--- config.mk ---
export PLATFORM = asap7
export DESIGN_NAME = score_keeper_bcd
export DESIGN_NICKNAME = d
export VERILOG_FILES = /design/src/rtl/score_keeper_bcd.sv
export SDC_FILE = /design/constraint.sdc
export NUM_CORES = 1
export LEC_CHECK = 0
export ABC_AREA = 1
export BUFFER_PORTS_ARGS = -buffer_cell BUFx2_ASAP7_75t_R
export CORE_UTILIZATION = 52
export CORNER = TC
export DETAILED_ROUTE_END_ITERATION = 8
export PLACE_DENSITY = 0.76
export SETUP_SLACK_MARGIN = 2.0
export SLEW_MARGIN = 0
export SYNTH_ARGS = -nofsm -noshare
export SYNTH_HDL_FRONTEND = slang
export SYNTH_SLANG_ARGS = --single-unit
--- constraint.sdc ---
# times in ps, capacitances in fF
create_clock -name Clock -period 500 [get_ports Clock]
set_clock_uncertainty 20 [all_clocks]
set_input_delay 50 -clock Clock [delete_from_list [all_inputs] [get_ports Clock]]
set_output_delay 50 -clock Clock [all_outputs]
set_load 3 [all_outputs]
--- src/rtl/score_keeper_bcd.sv ---
// BCD score keeper: time points every TICK_DIV cycles plus pipe bonuses while alive,
// score frozen on death with a high-score capture; restart begins a new round.
module score_keeper_bcd #(
  parameter int NUM_DIGITS = 3,
  parameter int TICK_DIV   = 13,
  parameter int WRAP_MODE  = 1
) (
  input  logic                    Clock,
  input  logic                    Reset,
  input  logic                    death,
  input  logic                    outofbounddeath,
  input  logic                    pipe_pass,
  input  logic                    restart,
  output logic [4*NUM_DIGITS-1:0] score_bcd,
  output logic [4*NUM_DIGITS-1:0] high_bcd,
  output logic                    new_high,
  output logic                    overflow,
  output logic                    alive
);

  localparam int W  = 4 * NUM_DIGITS;
  localparam int DW = (TICK_DIV > 2) ? $clog2(TICK_DIV) : 1;
  localparam logic [DW-1:0] DIV_LAST = DW'(TICK_DIV - 1);
  localparam logic [W-1:0]  ALL_NINES = {NUM_DIGITS{4'h9}};

  typedef enum logic {
    PLAY = 1'b0,
    DEAD = 1'b1
  } state_t;

  state_t        state, state_nxt;
  logic [DW-1:0] div_q, div_nxt;
  logic [W-1:0]  score_nxt, high_nxt, sum;
  logic          new_high_nxt, overflow_nxt;
  logic          die, tick, carry_out;
  logic [1:0]    inc, carry;
  logic [4:0]    digit_sum;

  always_comb begin
    die  = death | outofbounddeath;
    tick = (state == PLAY) && (div_q == DIV_LAST);
    // Death on the same cycle suppresses both the time point and the bonus.
    inc  = 2'd0;
    if (state == PLAY && !die) inc = {1'b0, tick} + {1'b0, pipe_pass};
  end

  // Ripple BCD adder; inc <= 2 and digits <= 9 keep every digit sum below 20.
  always_comb begin
    carry     = inc;
    digit_sum = 5'd0;
    sum       = '0;
    for (int i = 0; i < NUM_DIGITS; i++) begin
      digit_sum = {1'b0, score_bcd[4*i +: 4]} + {3'b000, carry};
      if (digit_sum > 5'd9) begin
        sum[4*i +: 4] = 4'(digit_sum - 5'd10);
        carry         = 2'd1;
      end else begin
        sum[4*i +: 4] = digit_sum[3:0];
        carry         = 2'd0;
      end
    end
    carry_out = (carry != 2'd0);
  end

  always_comb begin
    state_nxt    = state;
    div_nxt      = div_q;
    score_nxt    = score_bcd;
    high_nxt     = high_bcd;
    new_high_nxt = new_high;
    overflow_nxt = 1'b0;
    case (state)
      PLAY: begin
        div_nxt = tick ? '0 : div_q + DW'(1);
        if (die) begin
          state_nxt = DEAD;
          if (score_bcd > high_bcd) begin
            high_nxt     = score_bcd;
            new_high_nxt = 1'b1;
          end
        end else if (inc != 2'd0) begin
          if (carry_out) begin
            overflow_nxt = 1'b1;
            score_nxt    = (WRAP_MODE != 0) ? sum : ALL_NINES;
          end else begin
            score_nxt = sum;
          end
        end
      end
      DEAD: begin
        if (restart) begin
          state_nxt    = PLAY;
          score_nxt    = '0;
          div_nxt      = '0;
          new_high_nxt = 1'b0;
        end
      end
      default: state_nxt = PLAY;
    endcase
  end

  always_ff @(posedge Clock) begin
    if (Reset) begin
      state     <= PLAY;
      div_q     <= '0;
      score_bcd <= '0;
      high_bcd  <= '0;
      new_high  <= 1'b0;
      overflow  <= 1'b0;
    end else begin
      state     <= state_nxt;
      div_q     <= div_nxt;
      score_bcd <= score_nxt;
      high_bcd  <= high_nxt;
      new_high  <= new_high_nxt;
      overflow  <= overflow_nxt;
    end
  end

  assign alive = (state == PLAY);

endmodule

### Word level (Yosys, flattened, before mapping)

Cells that the tools add are included.

| word-level totals | value |
|---|---|
| input bits | 6 |
| output and inout port bits | 27 |
| logic and storage cells | 58 |
| bits in registers | 31 |

| cells by class | value |
|---|---|
| order comparisons | 4 |
| mux-type cells | 22 |
| bitwise logic cells | 3 |
| add/subtract/negate cells | 8 |
| reductions and logical operators | 9 |
| eq/ne operators | 6 |

Operators with widths:

| operator | count |
|---|---|
| 12-bit two-way mux | 3 |
| 12-bit one-hot mux with 2 select lines | 1 |
| 4-bit two-way mux | 5 |
| 5-bit by 4-bit > comparator with 1-bit output, second input constant | 3 |
| 12-bit > comparator | 1 |
| 4-bit subtractor, second input constant | 3 |
| 4-bit by 1-bit adder with 5-bit output | 2 |
| 1-bit two-way mux | 9 |
| 3-bit AND reduction | 3 |
| 4-bit one-hot mux with 2 select lines | 1 |
| 2-bit by 1-bit != test with 1-bit output, second input constant | 3 |
| 4-bit by 2-bit adder with 5-bit output | 1 |
| 4-bit by 1-bit adder with 4-bit output, second input constant | 1 |
| 4-bit == test, second input constant | 1 |
| 2-bit != test, second input constant | 2 |
| 1-bit one-hot mux with 2 select lines | 2 |
| 2-bit nonzero test | 2 |
| 4-bit OR reduction | 1 |
| 1-bit by 1-bit adder with 2-bit output | 1 |
| 1-bit logical AND | 2 |
| 2-bit two-way mux | 1 |
| 1-bit inverter | 2 |
| 1-bit zero test | 1 |
| 1-bit OR | 1 |

### Depth between registers and ports, before layout

Gate-level depths: netlist of the first run.

| depth | value |
|---|---|
| depth after elaboration | 16 |
| gate-level depth with buffers | 19 |
| gate-level depth less buffers | 19 |

### Least setup slack after synthesis of the first run

Ideal clock, no wire load.

| timing path | value |
|---|---|
| path type | register to register |
| from | reg state |
| to | reg score_bcd[10] |
| setup time | 20.7 ps |
| buffers on the path | 0 |
| period minus slack after synthesis | 518.0 ps |
| stages on the path, launching flop included | 19 |
| required time | 459.3 ps |
| arrival time | 477.3 ps |
| path slack | -18.0 ps |
| path through | DFFHQNx1 -> AND3x1 -> OA21x2 -> INVx3 -> NOR2x1 -> AND2x2 -> FAx1 -> INVx1 -> AOI21x1 -> AOI21x1 -> AOI21x1 -> AOI21x1 -> NAND2x2 -> NAND2x2 -> OAI21x1 -> INVx2 -> NAND2x1 -> NAND2x1 -> AOI21x1 |

| on the way | value |
|---|---|
| longest elaborated chain between the ends | 16 |
| elaborated cells between the ends (all ways) | 23 |
| classes of those cells | add/sub (5); order compare (3); eq/ne (3); mux (7); bitwise (1); reduce/logical (4) |

Ends and longest elaborated chain:

| item | line | text |
|---|---|---|
| start: declaration | 31 | `state_t state, state_nxt;` |
| start signal: assignment | 111 | `state <= state_nxt;` |
| 1-bit inverter (no line) | - |  |
| 1-bit logical AND | 41 | `tick = (state == PLAY) && (div_q == DIV_LAST);` |
| 1-bit by 1-bit adder with 2-bit output | 44 | `if (state == PLAY && !die) inc = {1'b0, tick} + {1'b0, pipe_pass};` |
| 2-bit two-way mux | 44 |  |
| 4-bit by 2-bit adder with 5-bit output | 53 | `digit_sum = {1'b0, score_bcd[4*i +: 4]} + {3'b000, carry};` |
| 5-bit by 4-bit > comparator with 1-bit output | 54 | `if (digit_sum > 5'd9) begin` |
| 1-bit two-way mux | 54 |  |
| 4-bit by 1-bit adder with 5-bit output | 53 |  |
| 5-bit by 4-bit > comparator with 1-bit output | 54 |  |
| 1-bit two-way mux | 54 |  |
| 4-bit by 1-bit adder with 5-bit output | 53 |  |
| 4-bit subtractor / 5-bit by 4-bit > comparator with 1-bit output (equally long branches) | 55, 54 |  |
| 4-bit two-way mux | 54 |  |
| 12-bit two-way mux | 81 | `end else if (inc != 2'd0) begin` |
| 12-bit two-way mux | 75 | `if (die) begin` |
| 12-bit one-hot mux with 2 select lines | 72 | `case (state)` |
| end signal: assignment | 113 | `score_bcd <= score_nxt;` |
| end: declaration | 14 | `output logic [4*NUM_DIGITS-1:0] score_bcd,` |

Several ways; a longest one is shown, not always the timed one. The select of a mux whose other input is x is not followed.
A chain may end at the register's enable or synchronous reset.

### Final worst setup path of the first run

| timing path | value |
|---|---|
| from | reg div_q[2] |
| to | reg score_bcd[11] |

| on the way | value |
|---|---|
| longest elaborated chain between the ends | 16 |
| elaborated cells between the ends (all ways) | 20 |
| classes of those cells | add/sub (5); order compare (3); eq/ne (2); mux (7); reduce/logical (3) |

Ends and longest elaborated chain:

| item | line | text |
|---|---|---|
| start: declaration | 32 | `logic [DW-1:0] div_q, div_nxt;` |
| start signal: assignment | 112 | `div_q <= div_nxt;` |
| 4-bit == test (*) | 41 |  |
| 1-bit logical AND (*) | 41 |  |
| 1-bit by 1-bit adder with 2-bit output (*) | 44 |  |
| 2-bit two-way mux (*) | 44 |  |
| 4-bit by 2-bit adder with 5-bit output | 53 |  |
| 5-bit by 4-bit > comparator with 1-bit output | 54 |  |
| 1-bit two-way mux | 54 |  |
| 4-bit by 1-bit adder with 5-bit output | 53 |  |
| 5-bit by 4-bit > comparator with 1-bit output | 54 |  |
| 1-bit two-way mux | 54 |  |
| 4-bit by 1-bit adder with 5-bit output | 53 |  |
| 4-bit subtractor / 5-bit by 4-bit > comparator with 1-bit output (equally long branches) | 55, 54 |  |
| 4-bit two-way mux | 54 |  |
| 12-bit two-way mux | 81 |  |
| 12-bit two-way mux | 75 |  |
| 12-bit one-hot mux with 2 select lines | 72 |  |

Every way passes the cells marked *; elsewhere a longest branch is shown, timed or not. The select of a mux whose other input is x is not followed.

==> results of run 1 <==
[area by class of cell]
cell class              instances  area, µm²
inverters                      50       2.62
well taps                      54       1.57
multi-input cells             157       16.6
fillers                       342       19.6
flip-flops and latches         31       9.05
clock buffers                   8      0.714
repair buffers                 49       3.82
[state kept, by name, indices dropped and copies added, names as in the netlist]
register and flops:
div_q 4, high_bcd 12, new_high 1, overflow 1, score_bcd 12, state 1
[where the power goes]
| group | internal [W] | switching (W) |
|---|---|---|
| combinational | 0.0000336 | 0.0000423 |
| clock | 0.0000224 | 0.0000252 |
| sequential | 0.0000842 | 0.00000623 |
[critical path, stage by stage (launching register included)]
cell and delay, ps:
DFFHQNx1 54, INVx1 19, AND4x1 38, OA21x2 31, INVx3 10, NOR2x2 11, AND2x4 21, FAx1 57
INVx1 22, AOI21x1 20, AOI21x1 15, AOI21x1 21, AOI21x1 22, NAND2x2 23, NAND2x2 14, OAI21x1 27
BUFx3 26, AOI22x1 11, AOI21x1 18
[final timing paths]
check | end | slack (ps) | depth (start not counted)
worst max-delay path | score_bcd[11] | 3 | 18
worst min-delay path | state | 5 | 3
worst max register to register | score_bcd[11] | 3 | 18
worst min register to register | div_q[3] | 51 | 1
[cells by family (layout without fill, tap and decap cells)]
family                   Yosys count  in the layout  share of synthesized area
buffers and inverters             57            107                      0.126
adder cells (fa/ha/maj)            2              2                     0.0116
XOR/XNOR                           4              4                     0.0221
AO/OA/AOI/OAI                     80             80                      0.299
AND/OR/NAND/NOR                   71             71                      0.230
flip-flops                        31             31                      0.312
[layer usage]
| metal | wire length [µm] | vias to the layer above | global-route usage | part of all wire |
|---|---|---|---|---|
| M1 | - | 887 | - | - |
| M2 | 203 | 1136 | 0.167 | 0.39 |
| M3 | 252 | 101 | 0.148 | 0.49 |
| M4 | 46 | 23 | 0.0296 | 0.089 |
| M5 | 14 | 0 | 0.0227 | 0.027 |
| M6 | 0 | 0 | 0 | 0 |
| M7 | 0 | - | 0 | 0 |
[per-stage QoR]
step                total power (W)  setup slack (ps)  setup TNS [ps]   util  instances
finish                     0.000214              2.96               0  0.637        349
global route               0.000221             -18.2           -53.4  0.637        349
CTS                        0.000215              1.30               0  0.632        347
detailed placement         0.000170             -3.60           -3.60  0.603        331
global placement           0.000169              7.98               0  0.603        331
floorplan                  0.000161             -8.02           -9.85      -        245
[repair_timing]
action | CTS | global route
pin swaps | 10 | 7
setup endpoints to repair | 2 | 5
gates resized for setup | 3 | 1
setup buffers | 8 | 2
hold buffers | 0 | 0
[cells in the final DEF, fill, tap and decap left out, types with 6 or more instances in the layout]
cell type,netlist,final
BUFx2,1,39
INVx1,35,35
DFFHQNx1,31,30
NAND2x1,29,29
AOI21x1,26,26
OA21x2,19,19
AO21x1,18,18
BUFx3,1,17
NOR2x1,12,11
AND2x2,10,9
INVx2,8,8
AND3x1,7,6
==> results.ini, run 1 <==
[final_layout]
drive_above_1_share = 0.410
antenna_cells = 0
area_growth_pct = 18.4
finalNetCount = 301
fin_area_um2 = 34.4

[placed_design]
port_buffers = 32
post-dp-hpwl_um = 385
gp_congestion = 0.520
dpl_cell_area_um2 = 32.5

[synthesis]
ys_seq_elements = 31
ys_top_cells_by_count = INVx1, DFFHQNx1, NAND2x1
netlist_instances = 245
synthFlopType = DFFHQNx1
synthDistinctLibCells = 35
yosysSeqAreaShare = 0.312
synth_top_area_share = 0.312
yosysWarningCount = 1
syn_area_per_cell_um2 = 0.118
synthTopCellsByArea = DFFHQNx1, AOI21x1, NAND2x1
synth_most_common_cell = INVx1
synth_area_leader_cell = DFFHQNx1
synth_area_um2 = 29.0
synthArstFlopShare = 0
synth_nets = 252

[setup_path]
critPathKind = flip-flop to flip-flop
critPathLaunchType = flip-flop
reg2reg_from = div_q[2]
cp.arrival_ps = 514
required_ps = 517
end_kind = flip-flop
critPathMaxFanout = 4
crit_path_start = div_q[2]

[detailed_routing]
routed_wl_um = 517
final_antenna_net_count = 0
vias_per_cell = 6.15
vias = 2147
drc = 0
firstDrtPassIters = 4
drtIter0Drc = 11
avgRoutedWirePerCell_um = 1.48

[cts]
clock_sinks = 31
worstSkewPairLatency_ps = 51
cts_buffer_depth = 2
htree_levels = 2
cts_buffers = 5
cts_tree = done
root_buffer = BUFx2
path_clk_slew_ps = 29

[global_routing]
grt_usage = 0.0754
grt_pass1_vias = 1941
overflow = 0
grt_max_degree = 26
grt_pass1_wl_um = 848

[sta]
hold_viol_final = 0
maxSlewHeadroom = 0.610
period_needed_ps = 497
tightest_slew_ps = 125
setup_viol = 0
whs_ps = 5.43
drv_slew = 0
grt_setup_unrepaired = true
min_period_over_period = 0.994
max_freq_ghz = 2.01

[run_status]
outcome = finished, final reports clean

[floorplanning]
rows = 27
fp.dieH_um = 9.47
core_area_um2 = 53.9
ios = 33
start_util = 0.538
die_area_um2 = 89.7
die_w_um = 9.47

[min_path]
hp-class = input pin to flip-flop
min_from = restart

[power]
leakagePower_nw = 35.8
irDropWorstVdd_uv = 1140
powerDensity_nw_per_um2 = 6230

[flow_run]
max-cap-violations = 0

No activity file was read; power rests on OpenSTA's default activity.
==> inputs of run 2 (changes only) <==
- CORE_UTILIZATION: 52 -> 31
- PLACE_DENSITY: 0.76 -> 0.52
==> results.ini, run 2 (synthesis gave the netlist of run 1 again) <==
[setup_path]
cp_slowest_cell = FAx1
critPathKind = flip-flop to flip-flop
end_kind = flip-flop
cp.arrival_ps = 510  ; -4 ps
critPathMaxFanout = 4  ; unchanged
required_ps = 517  ; about the same
path_cells = INVx1, AND4x1, OA21x2, INVx3, NOR2x2, AND2x4, FAx1, INVx1, AOI21x1, AOI21x1, AOI21x1, AOI21x1, BUFx3, NAND3x1, XOR2x2, AOI21x1, NAND2x1, AOI21x1
worst_path_most_repeated_cell = AOI21x1
ff2ff_path_depth = 18  ; unchanged
slowest_delay_ps = 58  ; about the same
critPathLaunchType = flip-flop

[cts]
path_clk_slew_ps = 31  ; +2 ps
worstSkewPairLatency_ps = 52  ; about the same
root_buffer = BUFx2
cts_hold_buf = 0  ; unchanged
clock_sinks = 31  ; unchanged
htree_levels = 2  ; unchanged
cts_tree = done
cts_buffer_depth = 2  ; unchanged
cts_buffers = 5  ; unchanged

[floorplanning]
die_w_um = 11.7  ; +23%
core_area_um2 = 90.8  ; +68%
rows = 35  ; +30%
start_util = 0.319  ; -0.219
fp.dieH_um = 11.7  ; +23%
die_area_um2 = 136  ; +52%
ios = 33  ; unchanged

[sta]
setup_viol = 0  ; unchanged
drv_slew = 0  ; unchanged
layout_setup_ws_ps = 6.89  ; +3.93 ps
grt_setup_unrepaired = true
setup-tns-final_ps = 0  ; unchanged
tightest_slew_ps = 126  ; +1.20 ps
period_needed_ps = 493  ; -3.93 ps
min_period_over_period = 0.986  ; -0.00786
maxSlewHeadroom = 0.606  ; -0.00375
max_freq_ghz = 2.03  ; +0.80%
hold_viol_final = 0  ; unchanged

[placed_design]
dpl_cell_area_um2 = 33.2  ; +2.2%
post-place-ws_ps = -1.73  ; +1.87 ps
post-dp-hpwl_um = 441  ; +14%
port_buffers = 32  ; unchanged
gp_congestion = 0.540  ; +3.9%

[global_routing]
grt_max_degree = 26  ; unchanged
overflow = 0  ; unchanged
grt_pass1_wl_um = 935  ; +10%
grt_usage = 0.0531  ; -0.0223
grt_pass1_vias = 2042  ; +5.2%

[final_layout]
multiInputGateArea_um2 = 16.4  ; -0.79%
drive_above_1_share = 0.413  ; +0.00258
finalNetCount = 304  ; +1.0%
antenna_cells = 0  ; unchanged
ff_latch_area_um2 = 9.05  ; unchanged
most-common-layout-cells = BUFx2, INVx1, DFFHQNx1, NAND2x1, AOI21x1
final_common_cell = BUFx2
post-route-util = 0.384  ; -0.253
fillers = 503  ; +47%
fin_area_um2 = 34.9  ; +1.6%
largestRegisters = high_bcd x12, score_bcd x12, div_q x4
area_growth_pct = 20.4

[detailed_routing]
vias_per_cell = 5.80  ; -5.7%
avgRoutedWirePerCell_um = 1.55  ; +4.6%
firstDrtPassIters = 2  ; -2
vias = 2134  ; -0.61%
drtIter0Drc = 26  ; +15
drc = 0  ; unchanged
routed_wl_um = 570  ; +10%
final_antenna_net_count = 0  ; unchanged

[min_path]
hp-class = input pin to flip-flop
min_delay_path_depth = 3  ; unchanged

[flow_run]
max-cap-violations = 0  ; unchanged

[power]
irDropWorstVdd_uv = 1110  ; -2.7%
powerDensity_nw_per_um2 = 6080  ; -2.3%
leakagePower_nw = 36.2  ; +1.1%

[run_status]
outcome = finished, final reports clean

-- run 2: layout make-up --
cell class | instances | share of cell area
Inverter | 50 | 0.0752
Clock buffer | 8 | 0.0192
Timing Repair Buffer | 52 | 0.117
Tap cell | 70 | 0.0585
Multi-Input combinational cell | 157 | 0.471
Sequential cell | 31 | 0.259
-- run 2: what timing repair did --
item,in CTS,in global routing
hold endpoints to repair,0,0
setup buffers,7,3
gates resized for setup,1,2
pin swaps,6,7
setup endpoints to repair,2,5
-- run 2: worst paths after layout --
kind | start | to | slack (ps)
max reg2reg | div_q[3] | score_bcd[10] | 7
min | restart | state | 5
max | div_q[3] | score_bcd[10] | 7
min reg2reg | div_q[3] | div_q[3] | 50
-- run 2: critical path, delay by kind of cell, from the launching register on --
family	cells	cell delay (ps)
compound gates	7	131
simple gates	5	100
buf+inv	4	77
fa+ha+maj	1	58
flops	1	57
xor+xnor	1	33
-- run 2: stage by stage --
| step | std cells | hold WS (ps) | power, W |
|---|---|---|---|
| floorplan | 245 | 41.7 | 0.000161 |
| global placement | 350 | 49.8 | 0.000170 |
| detailed placement | 350 | 49.6 | 0.000171 |
| CTS | 365 | 4.24 | 0.000214 |
| global route | 368 | 2.48 | 0.000221 |
| finish | 368 | 5.05 | 0.000212 |
-- run 2: per-layer routing --
layer / global-route usage / up-vias / wire length, µm
M1: - / 894 / -
M6: 0 / 0 / 0
M5: 0.0138 / 0 / 15
M3: 0.104 / 83 / 266
M2: 0.119 / 1134 / 247
M7: 0 / - / 0
M4: 0.0219 / 23 / 40
-- run 2: power by group --
| part | internal [W] | leakage (nW) | switching [W] |
|---|---|---|---|
| logic | 0.0000337 | 28.6 | 0.0000426 |
| registers | 0.0000842 | 6.91 | 0.00000624 |
| clock network | 0.0000194 | 0.682 | 0.0000262 |
==> inputs of run 3 (changes only) <==
- CELL_PAD_IN_SITES_DETAIL_PLACEMENT: unset -> 0
- CELL_PAD_IN_SITES_GLOBAL_PLACEMENT: unset -> 1
- PLACE_DENSITY: 0.52 -> 0.63
==> results.ini, run 3 (synthesis gave the netlist of run 1 again) <==
[run_status]
outcome = finished, final reports clean

[detailed_routing]
drc = 0  ; unchanged
vias = 2098  ; -1.7%
avgRoutedWirePerCell_um = 1.56  ; +0.97%
firstDrtPassIters = 3  ; +1
drtIter0Drc = 11  ; -58%
vias_per_cell = 5.83  ; +0.50%
routed_wl_um = 563  ; -1.2%
final_antenna_net_count = 0  ; unchanged

[sta]
grt_setup_unrepaired = true
drv_slew = 0  ; unchanged
maxSlewHeadroom = 0.586  ; -0.0198
tightest_slew_ps = 132  ; +6.34 ps
period_needed_ps = 499  ; +5.92 ps
max_freq_ghz = 2.00  ; -1.2%
hold_viol_final = 0  ; unchanged
setup_viol = 0  ; unchanged
min_period_over_period = 0.998  ; +0.0118

[global_routing]
grt_max_degree = 26  ; unchanged
grt_pass1_vias = 1968  ; -3.6%
overflow = 0  ; unchanged
grt_pass1_wl_um = 926  ; -0.96%
grt_usage = 0.0535  ; +0.000392

[setup_path]
reg2reg_from = div_q[3]
cp_slowest_cell = FAx1
critPathKind = flip-flop to flip-flop
end_kind = flip-flop
required_ps = 515  ; about the same
critPathLaunchType = flip-flop
critPathTopFamily = compound AO/OA/AOI/OAI gates
critPathMaxFanout = 4  ; unchanged
worst-path-buf-inv = 4  ; unchanged
slowest_delay_ps = 60  ; +2 ps
worst_path_most_repeated_cell = AOI21x1
path_cells = INVx1, AND4x1, OA21x2, INVx3, NOR2x1, AND2x2, FAx1, INVx1, AOI21x1, AOI21x1, AOI21x1, AOI21x1, NAND2x2, NAND2x2, OAI21x1, INVx2, NAND2x1, NAND2x1, AOI21x1
cp.arrival_ps = 514  ; +4 ps
crit_path_start = div_q[3]

[placed_design]
port_buffers = 32  ; unchanged
post-dp-hpwl_um = 435  ; -1.2%
gp_congestion = 0.542  ; +0.31%
dpl_cell_area_um2 = 33.1  ; -0.53%

[cts]
clock_sinks = 31  ; unchanged
cts_tree = done
path_clk_slew_ps = 29  ; -2 ps
root_buffer = BUFx2
worstSkewPairLatency_ps = 51  ; about the same
htree_levels = 2  ; unchanged
cts_buffer_depth = 2  ; unchanged
cts_buffers = 5  ; unchanged

[floorplanning]
core_area_um2 = 90.8  ; unchanged
fp.dieH_um = 11.7  ; unchanged
rows = 35  ; unchanged
start_util = 0.319  ; unchanged
ios = 33  ; unchanged
die_w_um = 11.7  ; unchanged
die_area_um2 = 136  ; unchanged

[power]
p_sw_frac = 0.345  ; -0.00877
leakagePower_nw = 34.8  ; -3.7%
powerDensity_nw_per_um2 = 6230  ; +2.3%
p_int_w = 0.000140  ; +1.8%
irDropWorstVdd_uv = 1260  ; +13%
p_switching_w = 0.0000735  ; -2.1%
pwr-share-seq = 0.424  ; -0.002
power_frac_clock = 0.223  ; +0.008
combPwrFrac = 0.353  ; -0.007

[final_layout]
drive_above_1_share = 0.397  ; -0.0162
fillers = 468  ; -7.0%
final_common_cell = BUFx2
finalNetCount = 297  ; -2.3%
most-common-layout-cells = BUFx2, INVx1, DFFHQNx1, NAND2x1, AOI21x1
largestRegisters = high_bcd x12, score_bcd x12, div_q x4
antenna_cells = 0  ; unchanged
fin_area_um2 = 34.3  ; -1.9%
post-route-util = 0.377  ; -0.00722
area_growth_pct = 18.1

[min_path]
min_from = restart
hp-class = input pin to flip-flop

[flow_run]
max-cap-violations = 0  ; unchanged

run 3: cell count changes in the layout (fill, tap and decap cells not counted):
cell | previous run | this run
AND3x2 | 1 | 0
BUFx3 | 20 | 13
INVx1 | 35 | 34
BUFx10 | 0 | 1
NOR2x2 | 2 | 1
AND2x4 | 1 | 0
NAND2x2 | 3 | 4
BUFx2 | 38 | 37
BUFx4f | 2 | 1
AND3x1 | 6 | 7
NAND2x1 | 29 | 28
INVx2 | 8 | 9
NOR2x1 | 11 | 12
AND2x2 | 9 | 10
run 3: worst paths after layout:
check                                endpoint  depth (start not counted)  slack [ps]
worst max-delay path            score_bcd[10]                         19           1
worst max register to register  score_bcd[10]                         19           1
worst min-delay path                    state                          3           6
worst min register to register       new_high                          3          50
run 3: final cells by class:
class	count	area (µm²)	share of cell area
sequential	31	9.05	0.264
multi-input combinational	157	16.4	0.478
clock buffer	7	0.685	0.0200
timing repair buffer	45	3.47	0.101
inverter	50	2.64	0.0770
tap	70	2.04	0.0596
run 3: per-stage QoR:
stage | std cells | worst slack, ps | TNS, ps | total power, W | hold WS, ps
finish | 360 | 0.971 | 0 | 0.000213 | 5.83
floorplan | 245 | -8.02 | -9.85 | 0.000161 | 41.7
detailed placement | 348 | -9.19 | -9.98 | 0.000170 | 49.7
global route | 360 | -21.1 | -72.6 | 0.000222 | 4.69
CTS | 360 | -7.36 | -14.2 | 0.000216 | 3.17
global placement | 348 | 1.53 | 0 | 0.000170 | 50.4
run 3: per-layer routing:
| layer | vias up | GRT usage | routed length [µm] |
|---|---|---|---|
| M6 | 0 | 0 | 0 |
| M3 | 78 | 0.0990 | 256 |
| M2 | 1120 | 0.126 | 247 |
| M4 | 21 | 0.0168 | 38 |
| M7 | - | 0 | 0 |
| M5 | 0 | 0.0193 | 20 |
| M1 | 879 | - | - |
run 3: what timing repair did:
| item | CTS | global route |
|---|---|---|
| setup buffers | 5 | 0 |
| pin swaps | 8 | 8 |
| hold buffers | 0 | 0 |
| gates resized for setup | 0 | 2 |
| setup endpoints to repair | 3 | 6 |
run 3: worst register-to-register path: cells and delay by family (launching register included):
family | cells | stage delay [ps]
AO/OA/AOI/OAI | 7 | 150
adder cells (fa/ha/maj) | 1 | 60
buffers and inverters | 4 | 61
flip-flops | 1 | 57
AND/OR/NAND/NOR | 7 | 137
run 3: power groups by stage:
stage          combinational, W   clock, W  sequential, W
2_1_floorplan         0.0000670          0      0.0000940
3_3_place_gp          0.0000762          0      0.0000938
3_5_place_dp          0.0000764          0      0.0000938
6_report              0.0000754  0.0000476      0.0000904
4_1_cts               0.0000766  0.0000495      0.0000904
5_1_grt               0.0000799  0.0000508      0.0000909
